`src/rtl/csa_pkg.sv`:
```
// Shared types and width helpers for the carry-save multi-operand accumulator.
package csa_pkg;

   typedef enum logic [1:0] {
      IDLE    = 2'd0,
      ACCUM   = 2'd1,
      RESOLVE = 2'd2,
      DONE    = 2'd3
   } csa_ctrl_state_t;

   // Accumulator width that holds MAX_OPS operands of n bits without wrapping.
   function automatic int unsigned csa_acc_width(input int unsigned n, input int unsigned max_ops);
      return n + $clog2(max_ops);
   endfunction

endpackage

```
`src/rtl/csa32_compress.sv`:
```
// Bitwise 3:2 compressor: sum bits and majority carries shifted up one place.
module csa32_compress #(
   parameter int unsigned W = 8
) (
   input  logic [W-1:0] a_i,
   input  logic [W-1:0] b_i,
   input  logic [W-1:0] c_i,
   output logic [W-1:0] s_o,
   output logic [W-1:0] cy_o
);

   assign s_o  = a_i ^ b_i ^ c_i;
   assign cy_o = ((a_i & b_i) | (a_i & c_i) | (b_i & c_i)) << 1;

endmodule

```
`src/rtl/csa_accum_ctrl.sv`:
```
// Multi-operand adder sequencer: carry-save accumulation of a streamed operand group,
// then a chunked carry-propagate resolve into a held binary result.
module csa_accum_ctrl
   import csa_pkg::*;
#(
   parameter int unsigned N       = 5,
   parameter int unsigned MAX_OPS = 8,
   parameter int unsigned CHUNK   = 4,
   localparam int unsigned W      = csa_acc_width(N, MAX_OPS),
   localparam int unsigned CW     = $clog2(MAX_OPS + 1)
) (
   input  logic          clk,
   input  logic          rst,
   input  logic          in_valid,
   output logic          in_ready,
   input  logic [N-1:0]  in_data,
   input  logic          in_last,
   output logic          out_valid,
   input  logic          out_ready,
   output logic [W-1:0]  out_sum,
   output logic [CW-1:0] out_count,
   output logic          out_ovf,
   output logic          busy
);

   localparam int unsigned NCHUNK = (W + CHUNK - 1) / CHUNK;
   localparam int unsigned WP     = NCHUNK * CHUNK;
   localparam int unsigned KW     = (NCHUNK > 1) ? $clog2(NCHUNK) : 1;
   localparam int unsigned SW     = CHUNK + 1;
   localparam logic [CHUNK-1:0] CMASK = '1;

   csa_ctrl_state_t state_q, state_d;

   logic [W-1:0]  s_q, s_d, c_q, c_d;
   logic [WP-1:0] r_q, r_d;
   logic [CW-1:0] cnt_q, cnt_d, cnt_out_q, cnt_out_d;
   logic          ovf_q, ovf_d, ovf_out_q, ovf_out_d;
   logic          cy_q, cy_d;
   logic [KW-1:0] k_q, k_d;

   logic             accept_c;
   logic             last_chunk_c;
   logic             cy_in_c;
   logic [W-1:0]     x_c, cs_s_c, cs_c_c;
   logic [31:0]      sh_c;
   logic [CHUNK-1:0] s_sl_c, c_sl_c;
   logic [SW-1:0]    slice_sum_c;

   csa32_compress #(.W(W)) u_compress (
      .a_i  (s_q),
      .b_i  (c_q),
      .c_i  (x_c),
      .s_o  (cs_s_c),
      .cy_o (cs_c_c)
   );

   assign x_c          = W'(in_data);
   assign accept_c     = in_valid && in_ready;
   assign last_chunk_c = (k_q == KW'(NCHUNK - 1));

   // State register
   always_ff @(posedge clk or posedge rst) begin
      if (rst) state_q <= IDLE;
      else     state_q <= state_d;
   end

   // Next-state logic
   always_comb begin
      state_d = state_q;
      unique case (state_q)
         IDLE:    if (accept_c) state_d = in_last ? RESOLVE : ACCUM;
         ACCUM:   if (accept_c && in_last) state_d = RESOLVE;
         RESOLVE: if (last_chunk_c) state_d = DONE;
         DONE:    if (out_ready) state_d = IDLE;
         default: state_d = IDLE;
      endcase
   end

   // Output decode from the registered state only
   always_comb begin
      in_ready  = (state_q == IDLE) || (state_q == ACCUM);
      busy      = (state_q != IDLE);
      out_valid = (state_q == DONE);
   end

   // Current resolve slice; the first slice takes no carry-in
   always_comb begin
      sh_c        = 32'(k_q) * CHUNK;
      cy_in_c     = (k_q == '0) ? 1'b0 : cy_q;
      s_sl_c      = CHUNK'(WP'(s_q) >> sh_c);
      c_sl_c      = CHUNK'(WP'(c_q) >> sh_c);
      slice_sum_c = SW'(s_sl_c) + SW'(c_sl_c) + SW'(cy_in_c);
   end

   // Datapath next-state
   always_comb begin
      s_d       = s_q;
      c_d       = c_q;
      r_d       = r_q;
      cnt_d     = cnt_q;
      ovf_d     = ovf_q;
      cnt_out_d = cnt_out_q;
      ovf_out_d = ovf_out_q;
      cy_d      = cy_q;
      k_d       = k_q;
      unique case (state_q)
         IDLE: begin
            if (accept_c) begin
               s_d   = x_c;
               c_d   = '0;
               cnt_d = CW'(1);
               ovf_d = 1'b0;
               k_d   = '0;
            end
         end
         ACCUM: begin
            if (accept_c) begin
               s_d = cs_s_c;
               c_d = cs_c_c;
               k_d = '0;
               if (cnt_q == CW'(MAX_OPS)) ovf_d = 1'b1;
               else                       cnt_d = cnt_q + CW'(1);
            end
         end
         RESOLVE: begin
            r_d  = (r_q & ~(WP'(CMASK) << sh_c)) | (WP'(slice_sum_c[CHUNK-1:0]) << sh_c);
            cy_d = slice_sum_c[CHUNK];
            k_d  = k_q + KW'(1);
            if (last_chunk_c) begin
               cnt_out_d = cnt_q;
               ovf_out_d = ovf_q;
            end
         end
         default: ;
      endcase
   end

   // Datapath registers
   always_ff @(posedge clk or posedge rst) begin
      if (rst) begin
         s_q       <= '0;
         c_q       <= '0;
         r_q       <= '0;
         cnt_q     <= '0;
         ovf_q     <= 1'b0;
         cnt_out_q <= '0;
         ovf_out_q <= 1'b0;
         cy_q      <= 1'b0;
         k_q       <= '0;
      end else begin
         s_q       <= s_d;
         c_q       <= c_d;
         r_q       <= r_d;
         cnt_q     <= cnt_d;
         ovf_q     <= ovf_d;
         cnt_out_q <= cnt_out_d;
         ovf_out_q <= ovf_out_d;
         cy_q      <= cy_d;
         k_q       <= k_d;
      end
   end

   assign out_sum   = r_q[W-1:0];
   assign out_count = cnt_out_q;
   assign out_ovf   = ovf_out_q;

endmodule

```
`config.mk`:
```
export PLATFORM = ihp-sg13g2
export DESIGN_NAME = csa_accum_ctrl
export DESIGN_NICKNAME = d
export VERILOG_FILES = /design/src/rtl/csa_pkg.sv /design/src/rtl/csa32_compress.sv /design/src/rtl/csa_accum_ctrl.sv
export SDC_FILE = /design/constraint.sdc
export NUM_CORES = 1
export LEC_CHECK = 0
export BUFFER_PORTS_ARGS = -buffer_cell sg13g2_buf_2
export CAP_MARGIN = 20
export CORE_MARGIN = 25
export CORE_UTILIZATION = 29
export DETAILED_ROUTE_END_ITERATION = 6
export GPL_TIMING_DRIVEN = 0
export SLEW_MARGIN = 20
export SYNTH_ARGS = -nofsm -noshare
export SYNTH_HDL_FRONTEND = slang
export SYNTH_HIERARCHICAL = 1
export SYNTH_SLANG_ARGS = --single-unit
```
`constraint.sdc`:
```
create_clock -name clk -period 1.2 [get_ports clk]
set_input_delay 0.06 -clock clk [delete_from_list [all_inputs] [get_ports clk]]
set_output_delay 0.06 -clock clk [all_outputs]
set_load 0.03 [all_outputs]
```
# Yosys cells after proc, flatten, opt, wreduce, memory -nomap -nowiden
# Cells that the tools add are included.
word_totals:
  memories: 0
  elab_cells: 76
  out_inout_bits: 16
  rom_bits: 0
  mem_bits_rw: 0
  ff_bits: 38
  latchBits: 0
  inputBits: 10
op_classes:
  n_addsub: 4
  reduce_logical: 14
  n_shift: 4
  mux: 22
  order_cmp: 0
  mul: 0
  n_eq_ne: 12
  div: 0
  bitwise_logic: 10
op_table:
  columns: ["operator", "n"]
  rows:
  - ["$mux W8", 4]
  - ["$pmux W8 S2", 2]
  - ["$shr A8 B3 Y4", 2]
  - ["$and A7 B5 Y7", 2]
  - ["$or A7 B7 Y7", 2]
  - ["$mux W4", 3]
  - ["$reduce_and A4 Y1", 3]
  - ["$mux W2", 5]
  - ["$ne A2 B2 Y1 const B", 5]
  - ["$and A8 B8 Y8", 1]
  - ["$not A8 Y8", 1]
  - ["$or A8 B8 Y8", 1]
  - ["$pmux W2 S4", 1]
  - ["$pmux W4 S2", 1]
  - ["$shl A4 B3 Y8", 1]
  - ["$shl A4 B3 Y8 const A", 1]
  - ["$xor A8 B5 Y8", 1]
  - ["$xor A8 B8 Y8", 1]
  - ["$and A7 B7 Y7", 1]
  - ["$ne A2 B1 Y1 const B", 3]
  - ["$reduce_bool A2 Y1", 3]
  - ["$add A4 B4 Y5", 1]
  - ["$add A5 B1 Y5", 1]
  - ["$add A4 B1 Y4 const B", 1]
  - ["other kinds (12)", 19]

# Logic depth before layout (Yosys ltp)
# Gate-level depths: netlist of the first run.
depth:
  depth_word: 6
  depth_mapped: 7
  depth_no_buf: 5

# By module
# The synthesis of the first run kept the hierarchy.
by_module_without_submodules:
  columns: ["mod", "n_inst", "cells_per_inst", "area_per_inst_um2", "seq_area_each_um2"]
  rows:
  - ["csa_accum_ctrl", 1, 202, 3437.8, 1861.6]
  - ["csa32_compress", 1, 39, 411.9, 0.0]

# Worst setup path before layout of the first run
# No wires, ideal clock.
synth_timing:
  path_type: "reg-to-reg"
  startpoint: "reg state_q[1]"
  endpoint: "reg cnt_q[2]"
  setup_ps: 119
  t_required_ps: 1081
  path_stages_with_launch: 6
  path_buffers: 0
  t_arrival_ps: 900
  slack_ps: 181
  synth_period_minus_slack_ps: 1019
  path_cell_list: "dfrbpq_1 -> inv_1 -> nand2_1 -> a21o_1 -> a21o_1 -> a21o_1"
synth_via:
  elab_chain_len: 5
  word_cells_on_any_way: 10
  classes_between: "4 x eq/ne; 1 x mux; 5 x reduce/logical"
synth_lines:
  columns: ["element", "line_no", "source"]
  rows:
  - ["start, declared", "csa_accum_ctrl.sv:32", "csa_ctrl_state_t state_q, state_d;"]
  - ["start signal, assigned", "csa_accum_ctrl.sv:64", "else state_q <= state_d;"]
  - ["$eq A2 B1 Y1 / $logic_not A2 Y1 (equally long branches)", "csa_accum_ctrl.sv:81", "in_ready = (state_q == IDLE) || (state_q == ACCUM);"]
  - ["$logic_or A1 B1 Y1 (*)", "csa_accum_ctrl.sv:81", null]
  - ["named net in_ready", "csa_accum_ctrl.sv:15", "output logic in_ready,"]
  - ["$logic_and A1 B1 Y1 (*)", "csa_accum_ctrl.sv:58", "assign accept_c = in_valid && in_ready;"]
  - ["$ne A2 B2 Y1 (no line)", null, null]
  - ["$reduce_and A4 Y1 (no line) (*)", null, null]
  - ["end signal, assigned", "csa_accum_ctrl.sv:154", "cnt_q <= cnt_d;"]
  - ["end, declared", "csa_accum_ctrl.sv:36", "logic [CW-1:0] cnt_q, cnt_d, cnt_out_q, cnt_out_d;"]
# Mark *: on every way through the listed nets, which the timed path passes. The rest lies on a longest branch.
# A chain may end at the register's enable or synchronous reset.

# Final worst setup path of the first run
layout_timing:
  startpoint: "reg state_q[0]"
  endpoint: "reg c_q[3]"
layout_via:
  elab_chain_len: 5
  word_cells_on_any_way: 9
  classes_between: "3 x eq/ne; 1 x mux; 5 x reduce/logical"
layout_lines:
  columns: ["element", "line_no", "source"]
  rows:
  - ["$eq A2 B1 Y1 / $logic_not A2 Y1 (equally long branches)", "csa_accum_ctrl.sv:81, csa_accum_ctrl.sv:106", null]
  - ["$logic_or A1 B1 Y1", "csa_accum_ctrl.sv:81", null]
  - ["$logic_and A1 B1 Y1", "csa_accum_ctrl.sv:58", null]
  - ["$ne A2 B2 Y1 (no line)", null, null]
  - ["$reduce_and A3 Y1 (no line)", null, null]
  - ["end signal, assigned", "csa_accum_ctrl.sv:142", "c_q <= '0;"]
  - ["end signal, assigned", "csa_accum_ctrl.sv:152", "c_q <= c_d;"]
  - ["end, declared", "csa_accum_ctrl.sv:34", "logic [W-1:0] s_q, s_d, c_q, c_d;"]
# Parallel ways exist; a longest one is shown, timed or not.

==> flow_summary.json, run 1 <==
{
  "drive_gt1_share_pct": 16.7,
  "dr_total_vias": 1768,
  "drv_cap": 0,
  "nNetsFinal": 310,
  "regToRegEndpoint": "c_q[3]",
  "coreArea_mm2": 0.0130,
  "timing.slew.headroom_pct": 90.5,
  "cp_top_family": "buffers and inverters",
  "hold_depth": 3,
  "layout_min_cycle_time_ns": 1.10,
  "power_leakage_nw": 550,
  "fin_ws_ns": 0.0979,
  "h-tree-depth": 3,
  "slew_violations": 0,
  "viasPerCell": 5.89,
  "rows": 30,
  "intPower_mw": 3.72,
  "holdCritStartpoint": "in_last",
  "cp_common_cell": "buf_1",
  "dr_wl_metal3_mm": 3.14,
  "worst_pin_slew_ns": 0.239,
  "hold_buffers": 0,
  "wl_metal4_um": 263,
  "seq_area_frac_synth_pct": 48.4,
  "critical_path_class": "flop to flop",
  "grt_pass1_wl_mm": 11.6,
  "routabilityCongestion": 0.461,
  "avgSynthCellArea_um2": 16.0,
  "area_delta_synth_final_pct": 15.3,
  "initial_core_util_pct": 29.6,
  "totalWireLength_mm": 7.34,
  "grt_overflow": 0,
  "cp_cell_sequence": "nor2b_2 > and2_1 > buf_1 > buf_1 > buf_2 > a22oi_1 > inv_1",
  "routedWlPerCell_um": 24.5,
  "drc": 0,
  "power.switching_mw": 1.79,
  "setup_viol": 0,
  "drtPass1Iterations": 4,
  "final_common_cell": "dfrbpq_1",
  "combPwrFrac_pct": 38.9,
  "hpwl_mm": 5.64,
  "hp-class": "primary input to flop",
  "cp-end-kind": "flop",
  "cts.clk_slew.worst_paths_ns": 0.04,
  "drv_fanout": 0,
  "routed.top_layer": "Metal4",
  "arrival_ns": 1.21,
  "diodes": 0,
  "tap_cells": 0,
  "r2r_slack_ns": 0.1,
  "final_cell_mix": "dfrbpq_1 (38), buf_2 (31), o21ai_1 (26)",
  "worstPathMaxFanout": 8,
  "grt_pass1_vias": 1800,
  "dp_slack_ns": -0.109,
  "hold_viol": 0,
  "cellPowerDensity_mw_per_mm2": 1240,
  "synth.top_cells.by_area": "dfrbpq_1 (48%), xnor2_1 (9.0%), o21ai_1 (6.1%)",
  "start_kind": "flop",
  "cts_buffers": 9,
  "cp.required_ns": 1.31,
  "cp_slowest_stage_delay_ns": 0.21,
  "max_freq_mhz": 907,
  "yosys_warnings": 4,
  "synthCells": 241,
  "yosys_most_used_dff": "dfrbpq_1",
  "reg2reg_depth": 7,
  "netlist_area_mm2": 0.00385,
  "clk_latency_ns": 0.22,
  "antenna_left": 0,
  "ioPinCount": 26,
  "rr_startpoint": "state_q[0]",
  "die-area_mm2": 0.0273,
  "port_buffers": 25,
  "period_share_pct": 91.8,
  "antenna_found_initial": 0,
  "slowest_stage": "dfrbpq_1",
  "fin_total_pwr_mw": 5.51,
  "grt_use_total_pct": 3.91,
  "synth_cell_types": 27,
  "vdd_drop_max_uv": 17100,
  "die_w_um": 165,
  "cts.sinks": 38,
  "seq_power_share_pct": 50.8,
  "ys_ff_latch": 38,
  "grt_max_degree": 9,
  "p_sw_share_pct": 32.6,
  "synth_largest_area_cell": "dfrbpq_1",
  "root_buffer": "buf_4",
  "status": "finished clean",
  "cts_tree": "done",
  "clkPwrFrac_pct": 10.3,
  "hold_end": "state_q[1]",
  "wl_metal2_mm": 3.94,
  "rsz0062_at_grt": "false",
  "final.setup_skew_ns": 0.00956,
  "drtIter0Drc": 80,
  "synth_top_area_share_pct": 48.4,
  "path_buf_inv": 4,
  "fill_cells": 878,
  "clk_path_buf_depth": 2,
  "die_h_um": 165
}
## power groups by stage
stage / clock (mW) / combinational [mW] / sequential, mW
global placement: 0 / 1.98 / 2.80
global route: 0.640 / 2.37 / 2.86
floorplan: 0 / 1.44 / 2.87
detailed placement: 0 / 2.09 / 2.82
CTS: 0.588 / 2.13 / 2.80
finish: 0.568 / 2.14 / 2.80
## cell usage after synthesis, types with 7 or more instances
| cell | count |
|---|---|
| a21oi_1 | 18 |
| a22oi_1 | 14 |
| and2_1 | 8 |
| buf_1 | 7 |
| dfrbpq_1 | 38 |
| inv_1 | 15 |
| mux2_1 | 8 |
| nand2_1 | 20 |
| nand3_1 | 10 |
| nor2_1 | 18 |
| nor2b_1 | 8 |
| o21ai_1 | 26 |
| xnor2_1 | 24 |
## how the worst max path moves through the flow
stage	cells after the start	slack [ns]	startpoint	to
2_1_floorplan	5	0.18	state_q[1]	cnt_q[2]
3_3_place_gp	2	-0.07	rst	c_q[3]
3_5_place_dp	7	-0.11	k_q	out_count[1]
4_1_cts	6	0.02	state_q[0]	out_valid
5_1_grt	6	0.007	state_q[0]	out_valid
6_report	7	0.1	state_q[0]	c_q[3]
## stage by stage
step	hold slack, ns	util, %	TNS [ns]	area [um^2]	cells
floorplan	0.178	-	0	3890	246
global placement	0.253	31.6	-2.46	4110	271
detailed placement	0.261	32.5	-0.463	4230	287
CTS	0.0152	33.8	0	4390	299
global route	0.0104	34.1	0	4440	300
finish	0.0328	34.1	0	4440	300
## state kept, by name, summed over array words and instances (netlist names)
register	count
cnt_q	4
c_q	8
out_count	4
k_q	1
s_q	8
cy_q	1
ovf_q	1
out_ovf	1
out_sum	8
state_q	2
## what timing repair did
action,CTS,global route
setup endpoints to repair,9,16
endpoints found under the hold margin,0,0
cloned,0,0
pin swaps,1,0
gates resized for setup,5,8
setup buffers,1,1
## per-layer routing
layer   up-vias  track usage, %
Metal5        -               0
Metal4        0               0
Metal3       30            6.03
Metal2      785            10.1
Metal1      953               -
## layout make-up
cell class / instances / area (um^2) / area share, %
clock buffer: 9 / 131 / 2.94
timing repair buffer: 43 / 383 / 8.63
sequential: 38 / 1860 / 41.9
multi-input combinational: 175 / 1820 / 40.9
tie: 7 / 50.8 / 1.14
inverter: 15 / 81.6 / 1.84
buffer: 11 / 103 / 2.33
clock inverter: 2 / 10.9 / 0.245
## cell families after synthesis
kind of cell,Yosys count,synth area share [%]
xor+xnor,26,9.80
buf+inv,26,4.76
compound gates,61,15.3
flops,38,48.4
other cells,2,0.377
simple gates,80,17.6
mux,8,3.77
## tightest hold or removal path, cell delays in order
cell and delay, ns:
buf_2 0.06, nand2_1 0.05, o21ai_1 0.06
Power figures use the tool's default switching activity.
==> run 2, diff against run 1 <==
CAP_MARGIN = 5   (was 20)
SETUP_SLACK_MARGIN = 0.1   (was default)
==> flow_summary.json, run 2 (same netlist as run 1, synthesis figures left out) <==
{
  "status": "finished clean",
  "cts_buffers": 9,
  "hold_buffers": 0,
  "final_area_mm2": 0.00457,
  "die_w_um": 165,
  "hold_end": "state_q[1]",
  "cts_tree": "done",
  "dr_wl_metal3_mm": 3.16,
  "vdd_drop_max_uv": 17600,
  "period_share_pct": 90.2,
  "arrival_ns": 1.17,
  "final.setup_skew_ns": 0.00723,
  "grt_pass1_wl_mm": 11.6,
  "drive_gt1_share_pct": 20.8,
  "r2r_slack_ns": 0.12,
  "cp.required_ns": 1.29,
  "start_kind": "flop",
  "drv_fanout": 0,
  "antenna_found_initial": 0,
  "fin_cells": 308,
  "hold_depth": 3,
  "dr_total_vias": 1809,
  "wl_metal2_mm": 4.03,
  "regToRegEndpoint": "out_sum[6]",
  "reg2reg_depth": 6,
  "routedWlPerCell_um": 24.1,
  "tap_cells": 0,
  "placed_area_mm2": 0.00423,
  "dp_cells": 287,
  "cts.clk_slew.worst_paths_ns": 0.04,
  "worst_pin_slew_ns": 0.237,
  "max_freq_mhz": 924,
  "drc": 0,
  "cts.sinks": 38,
  "wl_metal4_um": 219,
  "setup_viol": 0,
  "totalWireLength_mm": 7.41,
  "drv_cap": 0,
  "routed.top_layer": "Metal4",
  "final_common_cell": "buf_2",
  "power_leakage_nw": 546,
  "timing.slew.headroom_pct": 90.5,
  "layout_min_cycle_time_ns": 1.08,
  "clk_path_buf_depth": 2,
  "coreArea_mm2": 0.0130,
  "drtIter0Drc": 107,
  "critical_path_class": "flop to flop",
  "initial_core_util_pct": 29.6,
  "grt_overflow": 0,
  "hp-class": "primary input to flop",
  "grt_pass1_vias": 1799,
  "final_cell_mix": "buf_2 (34), dfrbpq_1 (33), o21ai_1 (26)",
  "routabilityCongestion": 0.461,
  "worstPathMaxFanout": 7,
  "hpwl_mm": 5.64,
  "die_h_um": 165,
  "clk_latency_ns": 0.22,
  "nNetsFinal": 318,
  "holdCritStartpoint": "in_last",
  "root_buffer": "buf_4",
  "viasPerCell": 5.87,
  "ioPinCount": 26,
  "antenna_left": 0,
  "grt_max_degree": 9,
  "drtPass1Iterations": 4,
  "die-area_mm2": 0.0273,
  "diodes": 0,
  "port_buffers": 25,
  "grt_use_total_pct": 3.92,
  "cellPowerDensity_mw_per_mm2": 1240,
  "slew_violations": 0,
  "hold_viol": 0,
  "rows": 30,
  "rsz0062_at_grt": "true",
  "area_delta_synth_final_pct": 18.8,
  "cp-end-kind": "flop",
  "h-tree-depth": 3,
  "rr_startpoint": "k_q"
}
## run 2: what timing repair did
item | CTS | global route
setup endpoints to repair | 28 | 24
setup buffers | 2 | 8
pin swaps | 1 | 4
gates resized for setup | 12 | 21
## run 2: routing by layer
metal,GRT usage [%],vias to the layer above
Metal3,6.04,29
Metal5,0,-
Metal1,-,969
Metal4,0,0
Metal2,10.1,811
## run 2: critical path, cell delays in order (launching register included)
cell and delay [ns]:
dfrbpq_2 0.19, buf_8 0.08, mux2_2 0.18, and2_1 0.09, o21ai_1 0.17, xnor2_1 0.13, o21ai_1 0.10
## run 2: through the flow
step / TNS, ns / setup WS, ns / power [mW] / utilization [%] / hold WS [ns]
after global placement: -2.46 / -0.0701 / 4.78 / 31.6 / 0.253
after global routing: 0 / 0.0698 / 6.05 / 35.2 / 0.0105
after CTS: 0 / 0.0954 / 5.56 / 34.0 / 0.0152
final: 0 / 0.118 / 5.68 / 35.2 / 0.0306
after floorplan: 0 / 0.181 / 4.31 / - / 0.178
after detailed placement: -0.463 / -0.109 / 4.91 / 32.5 / 0.261
## run 2: power breakdown
group          total (mW)  internal (mW)  switching, mW
Sequential           2.81           2.45          0.369
Combinational        2.30           1.12           1.18
Clock               0.566          0.280          0.286
## run 2: worst max path at each step
stage	startpoint	endpoint	slack [ns]	cells past startpoint
finish	k_q	out_sum[6]	0.12	6
CTS	state_q[0]	out_valid	0.1	6
floorplan	state_q[1]	cnt_q[2]	0.18	5
global route	k_q	out_sum[6]	0.07	6
detailed placement	k_q	out_count[1]	-0.11	7
global placement	rst	c_q[3]	-0.07	2
## run 2: cell type report
cell class	instances	area, um^2
multi-input combinational	175	1830
fill	864	8440
clock buffer	9	131
tie	7	50.8
sequential	38	1870
clock inverter	2	10.9
buffer	11	105
inverter	15	83.5
timing repair buffer	51	495
==> run 3, diff against run 2 <==
ABC_AREA = 1   (was default)
==> flow_summary.json, run 3 <==
{
  "status": "finished clean",
  "initial_core_util_pct": 29.7,
  "path_buf_inv": 5,
  "drv_cap": 0,
  "fin_cells": 366,
  "ys_top_cells_by_count": "nand2_1 (64), inv_1 (59), dfrbpq_1 (38), o21ai_1 (35), nand2_2 (19)",
  "fin_hold_ws_ns": 0.0686,
  "synthCells": 307,
  "yosys_warnings": 4,
  "nNetsFinal": 376,
  "synth.top_cells.by_area": "dfrbpq_1 (45%), nand2_1 (11%), inv_1 (7.8%)",
  "cp.required_ns": 1.31,
  "synth-compound-area-share_pct": 11.6,
  "fin_util_pct": 34.4,
  "layout_min_cycle_time_ns": 1.15,
  "area_delta_synth_final_pct": 15.8,
  "timing.slew.headroom_pct": 90.1,
  "die_w_um": 169,
  "period_share_pct": 95.7,
  "routedWlPerCell_um": 20.6,
  "dp_cells": 348,
  "routabilityCongestion": 0.485,
  "coreArea_mm2": 0.0139,
  "dr_total_vias": 1962,
  "critical_path_class": "flop to flop",
  "synth_mux_area_share_pct": 0.440,
  "final_common_cell": "nand2_1",
  "setup_viol": 0,
  "drc": 0,
  "final_area_mm2": 0.00478,
  "drtIter0Drc": 67,
  "cellPowerDensity_mw_per_mm2": 1250,
  "port_buffers": 25,
  "netlist_area_mm2": 0.00413,
  "root_buffer": "buf_4",
  "tap_cells": 0,
  "setup_tns_ns": 0,
  "totalWireLength_mm": 7.54,
  "synth_comb_area_leader": "simple AND/OR/NAND/NOR gates",
  "synth_largest_area_cell": "dfrbpq_1",
  "power_leakage_nw": 592,
  "cts.clk_slew.worst_paths_ns": 0.04,
  "max_freq_mhz": 871,
  "start_kind": "flop",
  "cts_buffers": 9,
  "drtPass1Iterations": 4,
  "ys_ff_latch": 38,
  "slowest_stage": "dfrbpq_2",
  "drv_fanout": 0,
  "hp-class": "primary input to flop",
  "hold_viol": 0,
  "placed_area_mm2": 0.00447,
  "grt_pass1_wl_mm": 11.9,
  "synth_top_area_share_pct": 45.1,
  "avgSynthCellArea_um2": 13.4,
  "yosys_most_used_dff": "dfrbpq_1",
  "slew_violations": 0,
  "synth_cell_types": 25,
  "final.setup_skew_ns": 0.00500,
  "h-tree-depth": 3,
  "synth_xor_area_share_pct": 2.81,
  "cp-end-kind": "flop",
  "worstPathMaxFanout": 8,
  "final_cell_mix": "nand2_1 (62), inv_1 (59), o21ai_1 (35)",
  "rsz0062_at_grt": "true",
  "seq_area_frac_synth_pct": 45.1,
  "clk_latency_ns": 0.22,
  "antenna_found_initial": 0,
  "worst_pin_slew_ns": 0.249,
  "cts.sinks": 38,
  "cp_top_family": "buffers and inverters",
  "hpwl_mm": 5.85,
  "viasPerCell": 5.36,
  "rows": 31,
  "grt_pass1_vias": 1945,
  "cp_slowest_stage_delay_ns": 0.20,
  "drive_gt1_share_pct": 23.0,
  "cts_tree": "done",
  "clk_path_buf_depth": 2,
  "grt_use_total_pct": 3.65,
  "grt_max_degree": 9,
  "antenna_left": 0,
  "yosysMostFrequentCell": "nand2_1",
  "die_h_um": 169,
  "synth-simple-area-share_pct": 28.0,
  "diodes": 0,
  "ioPinCount": 26,
  "arrival_ns": 1.25,
  "grt_overflow": 0,
  "cp_common_cell": "buf_16",
  "vdd_drop_max_uv": 12600,
  "die-area_mm2": 0.0287,
  "cp_cell_sequence": "buf_16 > buf_16 > buf_16 > o21ai_1 > inv_1 > nand2_2 > nor2b_2 > inv_1 > nand3_1 > nand3_1 > nand2_1"
}
## run 3: kinds of logic (layout without fill, tap and decap cells)
family                 count (synthesis)  in the layout
AO/OA/AOI/OAI                         51             51
multiplexers                           1              1
buffers and inverters                 69            123
other                                  2              7
XOR/XNOR                               8              8
AND/OR/NAND/NOR                      138            138
flip-flops                            38             38
## run 3: metal layers
metal	vias to the layer above	wire [um]	global-route usage, %
Metal1	1088	-	-
Metal2	839	4080	9.02
Metal3	33	3260	5.91
Metal4	2	172	0
Metal5	-	25	0
## run 3: per-stage QoR
stage | total power, mW | worst slack [ns]
after global placement | 5.14 | -0.114
final | 5.97 | 0.0520
after detailed placement | 5.23 | -0.288
after CTS | 5.95 | 0.0683
after global routing | 6.39 | -0.0439
after floorplan | 4.57 | 0.175
## run 3: final timing paths
kind                            start      endpoint  slack [ns]  cells after the start
setup / recovery                  k_q    out_sum[3]        0.05                     11
hold / removal             in_data[2]        s_q[2]        0.07                      3
setup reg to reg                  k_q    out_sum[3]        0.05                     11
hold reg to reg                  cy_q          cy_q        0.30                      2
max in group asynchronous         rst  out_count[0]        0.25                      6
min in group asynchronous         rst    state_q[1]        0.18                      3
## run 3: what timing repair did
| item | in CTS | in global routing |
|---|---|---|
| pin swaps | 10 | 4 |
| setup buffers | 4 | 3 |
| endpoints found under the setup margin | 29 | 28 |
| resized for setup | 11 | 10 |
| hold buffers | 0 | 0 |
## run 3: report_power, final
| part | total, mW | internal (mW) | switching, mW |
|---|---|---|---|
| clock network | 0.556 | 0.280 | 0.276 |
| logic | 2.64 | 1.08 | 1.56 |
| registers | 2.78 | 2.49 | 0.286 |
| total | 5.97 | 3.85 | 2.12 |
## run 3: worst min-delay path, stage by stage
cell	delay [ns]
buf_2	0.07
nor3_1	0.04
a221oi_1	0.05
## run 3: area by class of cell
cell class / instances / area [um^2]
clock buffers: 9 / 131
repair buffers: 43 / 415
tie cells: 7 / 50.8
clock inverters: 2 / 10.9
plain buffers: 6 / 138
fillers: 927 / 9120
inverters: 63 / 368
flip-flops and latches: 38 / 1870
multi-input cells: 198 / 1790
